$ cat config.mk
export PLATFORM = ihp-sg13g2
export DESIGN_NAME = boron_key_schedule
export DESIGN_NICKNAME = d
export VERILOG_FILES = /design/src/rtl/boron_key_schedule.sv
export SDC_FILE = /design/constraint.sdc
export NUM_CORES = 1
export LEC_CHECK = 0
export ABC_AREA = 0
export BUFFER_PORTS_ARGS = -buffer_cell sg13g2_buf_2
export CAP_MARGIN = 20
export CORE_UTILIZATION = 55
export CTS_BUF_LIST = sg13g2_buf_16
export CTS_CLUSTER_SIZE = 7
export DETAILED_ROUTE_END_ITERATION = 8
export PLACE_DENSITY = 0.79
export SYNTH_ARGS = -nofsm -noshare
export SYNTH_HDL_FRONTEND = slang
export SYNTH_HIERARCHICAL = 1
export SYNTH_SLANG_ARGS = --single-unit
$ cat constraint.sdc
create_clock -name clk -period 3.2 [get_ports clk]
set_input_delay 0.32 -clock clk [delete_from_list [all_inputs] [get_ports clk]]
set_output_delay 0.32 -clock clk [all_outputs]
set_load 0.01 [all_outputs]
$ cat src/rtl/boron_key_schedule.sv
// boron_key_schedule: iterative BORON round-key generator.
// Emits RK_0..RK_ROUNDS in encryption order or reversed for decryption.

module boron_sbox (
    input  logic [3:0] x,
    output logic [3:0] y
);
    always_comb begin
        unique case (x)
            4'h0: y = 4'hE;
            4'h1: y = 4'h4;
            4'h2: y = 4'hB;
            4'h3: y = 4'h1;
            4'h4: y = 4'h7;
            4'h5: y = 4'h9;
            4'h6: y = 4'hC;
            4'h7: y = 4'hA;
            4'h8: y = 4'hD;
            4'h9: y = 4'h2;
            4'hA: y = 4'h0;
            4'hB: y = 4'hF;
            4'hC: y = 4'h8;
            4'hD: y = 4'h5;
            4'hE: y = 4'h3;
            default: y = 4'h6;
        endcase
    end
endmodule

module boron_sbox_inv (
    input  logic [3:0] x,
    output logic [3:0] y
);
    always_comb begin
        unique case (x)
            4'h0: y = 4'hA;
            4'h1: y = 4'h3;
            4'h2: y = 4'h9;
            4'h3: y = 4'hE;
            4'h4: y = 4'h1;
            4'h5: y = 4'hD;
            4'h6: y = 4'hF;
            4'h7: y = 4'h4;
            4'h8: y = 4'hC;
            4'h9: y = 4'h5;
            4'hA: y = 4'h7;
            4'hB: y = 4'h2;
            4'hC: y = 4'h6;
            4'hD: y = 4'h8;
            4'hE: y = 4'h0;
            default: y = 4'hB;
        endcase
    end
endmodule

module boron_key_schedule #(
    parameter int KEY_W  = 80,
    parameter int ROUNDS = 25
) (
    input  logic             clk,
    input  logic             rst,
    input  logic             start,
    input  logic             mode,
    input  logic [KEY_W-1:0] key_in,
    input  logic             rk_ready,
    output logic             rk_valid,
    output logic [63:0]      rk_out,
    output logic [4:0]       rk_round,
    output logic             busy,
    output logic             done
);
    typedef enum logic [1:0] {
        IDLE,
        EXPAND,
        EMIT,
        FIN
    } state_t;

    localparam logic [4:0] LAST = 5'(ROUNDS);

    state_t           state;
    logic [KEY_W-1:0] key_q;
    logic [KEY_W-1:0] key_rot;
    logic [KEY_W-1:0] key_f;
    logic [KEY_W-1:0] key_x;
    logic [KEY_W-1:0] key_gp;
    logic [KEY_W-1:0] key_g;
    logic [4:0]       rnd;
    logic [4:0]       rnd_inc;
    logic             dec;
    logic             last_key;
    logic [3:0]       sf_lo;
    logic [3:0]       si_lo;

    assign rnd_inc = rnd + 5'd1;

    // Forward path: rotate first, substitute, then fold in round r = rnd+1.
    assign key_rot = {key_q[KEY_W-14:0], key_q[KEY_W-1:KEY_W-13]};

    // Inverse path: undo the round constant r = rnd before S^-1 and rotate.
    assign key_x = key_q ^ {{(KEY_W-64){1'b0}}, rnd, 59'd0};

    boron_sbox u_sf_lo (
        .x(key_rot[3:0]),
        .y(sf_lo)
    );

    boron_sbox_inv u_si_lo (
        .x(key_x[3:0]),
        .y(si_lo)
    );

    generate
        if (KEY_W == 128) begin : g_wide
            logic [3:0] sf_hi;
            logic [3:0] si_hi;

            boron_sbox u_sf_hi (
                .x(key_rot[7:4]),
                .y(sf_hi)
            );

            boron_sbox_inv u_si_hi (
                .x(key_x[7:4]),
                .y(si_hi)
            );

            assign key_f = {key_rot[KEY_W-1:64],
                            key_rot[63:59] ^ rnd_inc,
                            key_rot[58:8], sf_hi, sf_lo};
            assign key_gp = {key_x[KEY_W-1:8], si_hi, si_lo};
        end else begin : g_narrow
            assign key_f = {key_rot[KEY_W-1:64],
                            key_rot[63:59] ^ rnd_inc,
                            key_rot[58:4], sf_lo};
            assign key_gp = {key_x[KEY_W-1:4], si_lo};
        end
    endgenerate

    assign key_g = {key_gp[12:0], key_gp[KEY_W-1:13]};

    assign last_key = dec ? (rnd == 5'd0) : (rnd == LAST);

    assign rk_out   = key_q[63:0];
    assign rk_round = rnd;

    always_ff @(posedge clk or negedge rst) begin
        if (!rst) begin
            state    <= IDLE;
            key_q    <= '0;
            rnd      <= '0;
            dec      <= 1'b0;
            rk_valid <= 1'b0;
            busy     <= 1'b0;
            done     <= 1'b0;
        end else begin
            unique case (state)
                IDLE: begin
                    if (start) begin
                        key_q <= key_in;
                        rnd   <= '0;
                        dec   <= mode;
                        busy  <= 1'b1;
                        if (mode) begin
                            state <= EXPAND;
                        end else begin
                            state    <= EMIT;
                            rk_valid <= 1'b1;
                        end
                    end
                end
                EXPAND: begin
                    key_q <= key_f;
                    rnd   <= rnd_inc;
                    if (rnd_inc == LAST) begin
                        state    <= EMIT;
                        rk_valid <= 1'b1;
                    end
                end
                EMIT: begin
                    if (rk_ready) begin
                        if (last_key) begin
                            state    <= FIN;
                            rk_valid <= 1'b0;
                            done     <= 1'b1;
                        end else if (dec) begin
                            key_q <= key_g;
                            rnd   <= rnd - 5'd1;
                        end else begin
                            key_q <= key_f;
                            rnd   <= rnd_inc;
                        end
                    end
                end
                FIN: begin
                    done  <= 1'b0;
                    busy  <= 1'b0;
                    state <= IDLE;
                end
                default: state <= IDLE;
            endcase
        end
    end
endmodule

==> impl_metrics.tcl, run 1 <==
set metrics [dict create \
    outcome "finished, violations left" \
    violations "fanout limit" \
    synthCells 1024 \
    clk_pin_slew_ns 0.03 \
    worst_pin_slew_ns 0.388 \
    final_util_pct 62.0 \
    period_share_pct 60.2 \
    drtIter0Drc 545 \
    hold_slack_ns 0.295 \
    yosys.area.top_type "dfrbpq_1" \
    drt-vias-per-instance 6.45 \
    ys_seq_area_share_pct 31.4 \
    setup_viol 0 \
    worst_clock_skew_ns 0.00640 \
    num_rows 42 \
    gp_congestion 0.558 \
    synth_nets 1109 \
    ff2ff_path_depth 11 \
    drive_above_1_share_pct 15.2 \
    tns_ns 0 \
    vias 7632 \
    num_antenna_cells 0 \
    synth_area_sq_um 14200 \
    nNetsFinal 1265 \
    synth.distinct_cells 34 \
    htree_levels 4 \
    worstPathArrival_ns 2.02 \
    antenna_found_initial 0 \
    num_io_pins 157 \
    fillers 1381 \
    rsz0062_at_grt "no" \
    dpl_cell_area_sq_um 15000 \
    crit_required_ns 3.29 \
    n_tap_cell 0 \
    place_hpwl_mm 27.7 \
    clockBufferDepth 2 \
    cts_tree "built" \
    ys_ff_latch 91 \
    min_period_ns 1.93 \
    hold_class "flop to flop" \
    startpoint_type "flop" \
    drc_errors 0 \
    die_area_sq_um 38300 \
    ys_top_cells_by_area "dfrbpq_1 31%, mux2_1 18%, nor2_1 12%" \
    grt_pass1_wl_mm 52.9 \
    p_per_area_nw_per_um2 540 \
    p_leak_nw 696 \
    grt_max_degree 17 \
    clk_latency_ns 0.22 \
    drv_fanout 1 \
    cts_resized 0 \
    cts_sinks 91 \
    cp_max_fo 8 \
    firstDrtPassIters 5 \
    avgRoutedWirePerCell_microns 29.1 \
    avgSynthCellArea_sq_um 13.9 \
    final_max_slew_viol_count 0 \
    critical_path_class "flop to flop" \
    detail-route-antenna-nets 0 \
    synth_top_area_share_pct 31.4 \
    postCtsSetupBuffers 0 \
    syn_to_final_growth_pct 11.0 \
    postLayoutCellArea_sq_um 15800 \
    routed_wl_mm 34.4 \
    hold_violations 0 \
    clock-root-buffer "buf_16" \
    postCtsHoldBufs 0 \
    holdPathStages 2 \
    slew_headroom_pct 84.5 \
    initial_utilization_pct 55.9 \
    layout_commonest_cell "nor2_1" \
    cap_viol_max_count 0 \
    grt_pass1_vias 7519 \
    overflow 0 \
    core-area_sq_um 25500 \
    fmax_ghz 0.519 \
    io_buffer_count 156 \
    final_cell_mix "238 x nor2_1, 169 x a21oi_1, 156 x buf_2, 141 x mux2_1, 131 x buf_1" \
    track_usage_pct 11.9 \
    yosysWarnings 5 \
    max-vdd-ir-drop_mv 5.09 \
    dieHeight_microns 196 \
    crit_path_end_kind "flop" \
    cts_inserted_buffers 17 \
    die_w_microns 196 \
]
[cells by family (layout without fill, tap and decap cells)]
| family | count (synthesis) | count (layout) | share of synthesized area (%) |
|---|---|---|---|
| compound gates | 225 | 225 | 15.2 |
| xor+xnor | 20 | 20 | 2.04 |
| buf+inv | 159 | 318 | 11.6 |
| flops | 91 | 91 | 31.4 |
| mux | 141 | 141 | 18.0 |
| simple gates | 388 | 388 | 21.8 |
[through the flow]
stage | worst slack, ns | instances | power [mW]
final | 1.27 | 1183 | 8.53
after global routing | 1.11 | 1183 | 9.10
after CTS | 1.31 | 1183 | 8.46
after detailed placement | 1.34 | 1161 | 7.30
after global placement | 1.40 | 1161 | 7.17
after floorplan | 2.03 | 1024 | 6.47
[critical path, stage by stage, from the launching register on]
cell and delay [ns]:
dfrbpq_1 0.20, buf_1 0.14, buf_1 0.13, nand3b_1 0.12, a221oi_1 0.13, or3_1 0.23, buf_1 0.21, buf_1 0.19
buf_1 0.15, buf_1 0.15, nor2_1 0.06, a21oi_1 0.08
[layout make-up]
type                       count  area, sq um  area share [%]
timing repair buffer         287         2370            15.0
sequential                    91         4460            28.2
clock buffer                  17          771            4.89
inverter                       9         50.8           0.322
multi-input combinational    774         8110            51.4
clock inverter                 5         27.2           0.172
[sequential cells by signal, indices dropped and copies added, names as in the netlist]
name / cells
dec: 1
key_q: 80
rk_round: 5
rk_valid: 1
busy: 1
done: 1
state: 2
[per-layer routing]
layer | global-route usage, % | wire [microns]
Metal2 | 27.9 | 16300
Metal3 | 20.5 | 16700
Metal4 | 0.139 | 1370
Metal5 | 0 | 13
[where the power goes]
part	total (mW)	switching [mW]	internal, mW
clock network	1.13	0.361	0.770
logic	4.45	2.40	2.05
registers	2.95	0.577	2.37
[final timing paths]
| check | slack (ns) | startpoint | endpoint |
|---|---|---|---|
| setup / recovery | 1.27 | state[0]$_DFFE_PN0P_ | key_q[68]$_DFFE_PN0P_ |
| hold / removal | 0.30 | done$_DFFE_PN0P_ | done$_DFFE_PN0P_ |
| setup reg to reg | 1.27 | state[0]$_DFFE_PN0P_ | key_q[68]$_DFFE_PN0P_ |
| hold reg to reg | 0.30 | done$_DFFE_PN0P_ | done$_DFFE_PN0P_ |
| max in group asynchronous | 1.99 | rst | key_q[13]$_DFFE_PN0P_ |
| min in group asynchronous | 0.36 | rst | busy$_DFFE_PN0P_ |
[cell usage after synthesis]
cell      instances
a21o_1           12
a21oi_1         169
nand2b_2          1
nor2b_2           2
dfrbpq_1         91
or2_2             1
inv_1             8
and2_2            1
buf_1            90
nand2b_1         12
nand3b_1          3
nor2_1          238
and3_1            2
o21ai_1          24
nor2_2            1
nand4_1           2
buf_4             8
a22oi_1           9
nand3_1           7
a221oi_1         11
nand2_1          22
and2_1            8
buf_8            22
or2_1             4
nor3_1           75
inv_2             1
nor4_1            2
mux2_1          141
xor2_1            4
buf_2            29
xnor2_1          16
nor2b_1           4
buf_16            1
or3_1             3
Power figures use the tool's default switching activity.
==> run 2, diff against run 1 <==
- clock period: 3.2 -> 1.8 ns (I/O delays scaled with it)
==> run 2 against run 1 <==
- worst setup slack got worse by 1.0 ns
- first-iteration DRC count fell by 7.7%
- sequential power rose by 79%
- design area rose by 1.4%
- the flow still finishes with violations (fanout limit)
- non-clock buffer count rose by 17
==> impl_metrics.tcl, run 2 (synthesized netlist as in run 1, its figures left out) <==
set metrics [dict create \
    outcome "finished, violations left" \
    violations "fanout limit" \
    max-vdd-ir-drop_mv 20.2 \
    die_area_sq_um 38300 \
    finalPower_mw 15.4 \
    die_w_microns 196 \
    core-area_sq_um 25500 \
    nNetsFinal 1282 \
    grt_max_degree 17 \
    htree_levels 4 \
    detail-route-antenna-nets 0 \
    n_tap_cell 0 \
    drive_above_1_share_pct 15.9 \
    hold_violations 0 \
    hold_class "primary input to flop" \
    clock-root-buffer "buf_16" \
    gp_congestion 0.556 \
    drc_errors 0 \
    period_share_pct 85.8 \
    vias 7635 \
    cap_viol_max_count 0 \
    clk_latency_ns 0.22 \
    fmax_ghz 0.647 \
    rsz0062_at_grt "no" \
    p_leak_nw 689 \
    cp.buffers_inverters 3 \
    final_util_pct 62.9 \
    cts_inserted_buffers 17 \
    top_register "key_q" \
    clockBufferDepth 2 \
    io_buffer_count 156 \
    routed_wl_mm 34.7 \
    worstPathArrival_ns 1.63 \
    overflow 0 \
    initial_utilization_pct 55.9 \
    combPwrFrac_pct 52.7 \
    postCtsHoldBufs 0 \
    critical_path_class "flop to flop" \
    layout_commonest_cell "nor2_1" \
    critical_path.slowest_cell "or3_1" \
    p_per_area_nw_per_um2 960 \
    slew_headroom_pct 85.0 \
    avgRoutedWirePerCell_microns 28.9 \
    critPathTopFamily "simple AND/OR/NAND/NOR gates" \
    syn_to_final_growth_pct 12.6 \
    antenna_found_initial 0 \
    cp_max_fo 8 \
    tns_ns 0 \
    dpl_cell_area_sq_um 15200 \
    place_hpwl_mm 27.8 \
    min_period_ns 1.55 \
    fillers 1364 \
    postLayoutCellArea_sq_um 16000 \
    final_cell_mix "238 x nor2_1, 169 x a21oi_1, 160 x buf_2, 141 x mux2_1, 137 x buf_1" \
    switchingPower_mw 5.94 \
    internal_power_mw 9.43 \
    final_max_slew_viol_count 0 \
    num_io_pins 157 \
    cts_tree "built" \
    seq_power_share_pct 34.3 \
    startpoint_type "flop" \
    grt_pass1_vias 7537 \
    cts_resized 0 \
    largest_reg_flops 80 \
    fin_cells 1200 \
    drtIter0Drc 503 \
    max_stage_delay_ns 0.30 \
    worst_pin_slew_ns 0.376 \
    setup_viol 0 \
    num_rows 42 \
    cts_sinks 91 \
    grt_pass1_wl_mm 52.3 \
    dp_cells 1178 \
    postCtsSetupBuffers 0 \
    drv_fanout 1 \
    power_frac_clock_pct 13.0 \
    dieHeight_microns 196 \
    num_antenna_cells 0 \
    p_sw_share_pct 38.6 \
    firstDrtPassIters 4 \
    clk_pin_slew_ns 0.02 \
    cp_cell_sequence "nand3b_1, a221oi_1, or3_1, buf_4, buf_8, buf_2, nor2_1, a21oi_1" \
    drt-vias-per-instance 6.36 \
    crit_required_ns 1.89 \
    worst_clock_skew_ns 0.0120 \
    crit_path_end_kind "flop" \
    track_usage_pct 11.8 \
]
run 2: final timing paths:
path	start	endpoint	slack (ns)	cells after the start
max in group asynchronous	rst	key_q[59]$_DFFE_PN0P_	0.98	3
max	state[0]$_DFFE_PN0P_	key_q[20]$_DFFE_PN0P_	0.25	8
min reg2reg	done$_DFFE_PN0P_	done$_DFFE_PN0P_	0.29	2
min in group asynchronous	rst	key_q[71]$_DFFE_PN0P_	0.24	1
min	mode	dec$_DFFE_PN0P_	0.22	2
max reg2reg	state[0]$_DFFE_PN0P_	key_q[20]$_DFFE_PN0P_	0.25	8
run 2: stage by stage:
stage          hold WS, ns  worst slack, ns
2_1_floorplan        0.277            0.628
3_3_place_gp         0.285            0.311
3_5_place_dp         0.284            0.288
4_1_cts              0.212            0.294
5_1_grt              0.209            0.138
6_report             0.224            0.255
run 2: power by group through the flow:
stage	registers (mW)	clock network, mW	logic (mW)
6_report	5.27	2.00	8.11
5_1_grt	5.38	2.08	8.90
4_1_cts	5.26	2.01	8.00
3_5_place_dp	5.27	0	7.92
3_3_place_gp	5.25	0	7.71
2_1_floorplan	4.74	0	6.76
run 2: cell type report:
cell class | instances | area [sq um] | share of cell area, %
multi-input cells | 774 | 8110 | 50.7
flip-flops and latches | 91 | 4460 | 27.9
repair buffers | 304 | 2580 | 16.1
clock buffers | 17 | 771 | 4.82
inverters | 9 | 50.8 | 0.317
clock inverters | 5 | 27.2 | 0.170
run 2: layer usage:
| metal | routed length, microns | vias up | part of all wire (%) | global-route usage (%) |
|---|---|---|---|---|
| Metal1 | - | 3877 | - | - |
| Metal5 | 7 | - | 0.020 | 0 |
| Metal3 | 16800 | 269 | 49 | 20.2 |
| Metal4 | 1580 | 2 | 4.6 | 0.348 |
| Metal2 | 16200 | 3487 | 47 | 27.3 |
==> run 3, diff against run 2 <==
- CORE_UTILIZATION: 55 -> 53
- CTS_CLUSTER_SIZE: 7 -> 4
- clock period: 1.8 -> 1.3 ns (I/O delays scaled with it)
==> run 3 against run 2 <==
- clock-buffer cell count stayed put
- die area is 3.1% higher
- critical path depth unchanged
- largest power group unchanged
- highest routed layer unchanged
- critical path type unchanged
- the flow still finishes with violations (fanout limit)
- worst setup slack worse by 0.21 ns
==> impl_metrics.tcl, run 3 (synthesized netlist as in run 1, its figures left out) <==
set metrics [dict create \
    metal4_length_mm 1.94 \
    top_register "key_q" \
    drt-vias-per-instance 6.34 \
    metal2_length_mm 16.6 \
    die_area_sq_um 39500 \
    grt_max_degree 17 \
    period_share_pct 96.9 \
    rsz0062_at_grt "yes" \
    fmax_ghz 0.794 \
    drive_above_1_share_pct 19.6 \
    drc_errors 0 \
    num_rows 42 \
    fillers 1360 \
    setup_viol 0 \
    hold_violations 0 \
    crit_path_end_kind "flop" \
    cp_common_cell "buf_1" \
    drtIter0Drc 643 \
    max-vdd-ir-drop_mv 22.6 \
    dp_cells 1220 \
    r2r-end "rk_round[0]$_DFFE_PN0P_" \
    syn_to_final_growth_pct 17.4 \
    cp_num_cells 8 \
    p_leak_nw 692 \
    violations "fanout limit" \
    num_antenna_cells 0 \
    final_max_slew_viol_count 0 \
    cp_max_fo 5 \
    fin_cells 1244 \
    drv_fanout 1 \
    final_cell_mix "238 x nor2_1, 187 x buf_2, 169 x a21oi_1, 141 x mux2_1, 132 x buf_1" \
    avgRoutedWirePerCell_microns 29.0 \
    cts_sinks 91 \
    critical_path_class "flop to flop" \
    htree_levels 4 \
    n_tap_cell 0 \
    regArea_sq_um 4470 \
    layout_commonest_cell "nor2_1" \
    critical_path.slowest_cell "dfrbpq_1" \
    num_io_pins 157 \
    cap_viol_max_count 0 \
    cp-endpoint "rk_round[0]$_DFFE_PN0P_" \
    worstPathArrival_ns 1.36 \
    ff2ff_path_depth 8 \
    clockBufferDepth 2 \
    cts_inserted_buffers 17 \
    finalPower_mw 22.4 \
    slew_headroom_pct 89.1 \
    crit_required_ns 1.40 \
    startpoint_type "flop" \
    cp_cell_sequence "and2_2, a221oi_1, buf_1, nor3_1, buf_2, buf_1, nor4_1, a21o_1" \
    wl_metal3_mm 17.5 \
    clock-root-buffer "buf_16" \
    track_usage_pct 12.1 \
    clk_latency_ns 0.22 \
    initial_utilization_pct 54.9 \
    cts_tree "built" \
    outcome "finished, violations left" \
    r2r_start "rk_round[4]$_DFFE_PN0P_" \
    critPathTopFamily "simple AND/OR/NAND/NOR gates" \
    min_period_ns 1.26 \
    worst_clock_skew_ns 0.00836 \
    nNetsFinal 1326 \
    grt_pass1_vias 7841 \
    hold_class "primary input to flop" \
    dieHeight_microns 199 \
    place_hpwl_mm 29.3 \
    crit_path_start "rk_round[4]$_DFFE_PN0P_" \
    worst_pin_slew_ns 0.273 \
    p_per_area_nw_per_um2 1340 \
    clk_pin_slew_ns 0.03 \
    overflow 0 \
    antenna_found_initial 0 \
    cp.buffers_inverters 3 \
    postCtsHoldBufs 0 \
    routed_wl_mm 36.1 \
    gp_congestion 0.570 \
    largest_reg_flops 80 \
    vias 7887 \
    core-area_sq_um 25900 \
    grt_pass1_wl_mm 54.6 \
    max_stage_delay_ns 0.21 \
    die_w_microns 199 \
    io_buffer_count 156 \
    detail-route-antenna-nets 0 \
    r2r_slack_ns 0.04 \
    multi_input_area_sq_um 8110 \
    firstDrtPassIters 4 \
]
## run 3: changes by cell type in the layout (fill, tap and decap cells not counted)
cell	change
buf_1	-5
buf_16	+1
buf_2	+27
buf_4	+8
buf_8	+13
dfrbpq_1	-4
dfrbpq_2	+4
## run 3: timing repair
action                     in CTS  in global routing
gates resized for setup         7                 20
pin swaps                       0                  4
setup buffers                   0                  2
setup endpoints to repair      26                 62
## run 3: worst min path at each step
stage / start / endpoint / slack [ns] / cells past startpoint
2_1_floorplan: rst / busy$_DFFE_PN0P_ / 0.23 / 0
3_3_place_gp: done$_DFFE_PN0P_ / done$_DFFE_PN0P_ / 0.28 / 2
3_5_place_dp: done$_DFFE_PN0P_ / done$_DFFE_PN0P_ / 0.30 / 2
4_1_cts: rst / key_q[15]$_DFFE_PN0P_ / 0.15 / 1
5_1_grt: mode / state[1]$_DFFE_PN0P_ / 0.15 / 3
6_report: mode / dec$_DFFE_PN0P_ / 0.18 / 2
## run 3: layout make-up
cell class,count,area share [%]
inverter,9,0.304
multi-input combinational,774,48.6
clock buffer,17,4.62
sequential,91,26.8
timing repair buffer,348,19.5
clock inverter,5,0.163
## run 3: routing by layer
layer / up-vias / share of wire [%] / track usage [%]
Metal5: - / 0.17 / 0
Metal4: 7 / 5.4 / 0.404
Metal3: 315 / 48 / 20.9
Metal2: 3594 / 46 / 27.8
Metal1: 3971 / - / -
## run 3: stage by stage
stage / setup TNS, ns / hold slack [ns] / setup WS [ns] / area [sq um] / utilization, %
final: 0 / 0.175 / 0.0405 / 16700 / 64.4
after global routing: -0.313 / 0.151 / -0.0606 / 16700 / 64.4
after CTS: 0 / 0.154 / 0.0196 / 16600 / 64.1
after detailed placement: -0.965 / 0.299 / -0.125 / 15800 / 60.9
after global placement: 0 / 0.284 / 0.0751 / 15800 / 60.8
after floorplan: 0 / 0.227 / 0.128 / 14200 / -
## run 3: power breakdown
part	total, mW	switching [mW]	internal, mW
Sequential	7.28	1.43	5.85
Combinational	12.3	6.18	6.15
Clock	2.79	0.888	1.90
Total	22.4	8.50	13.9
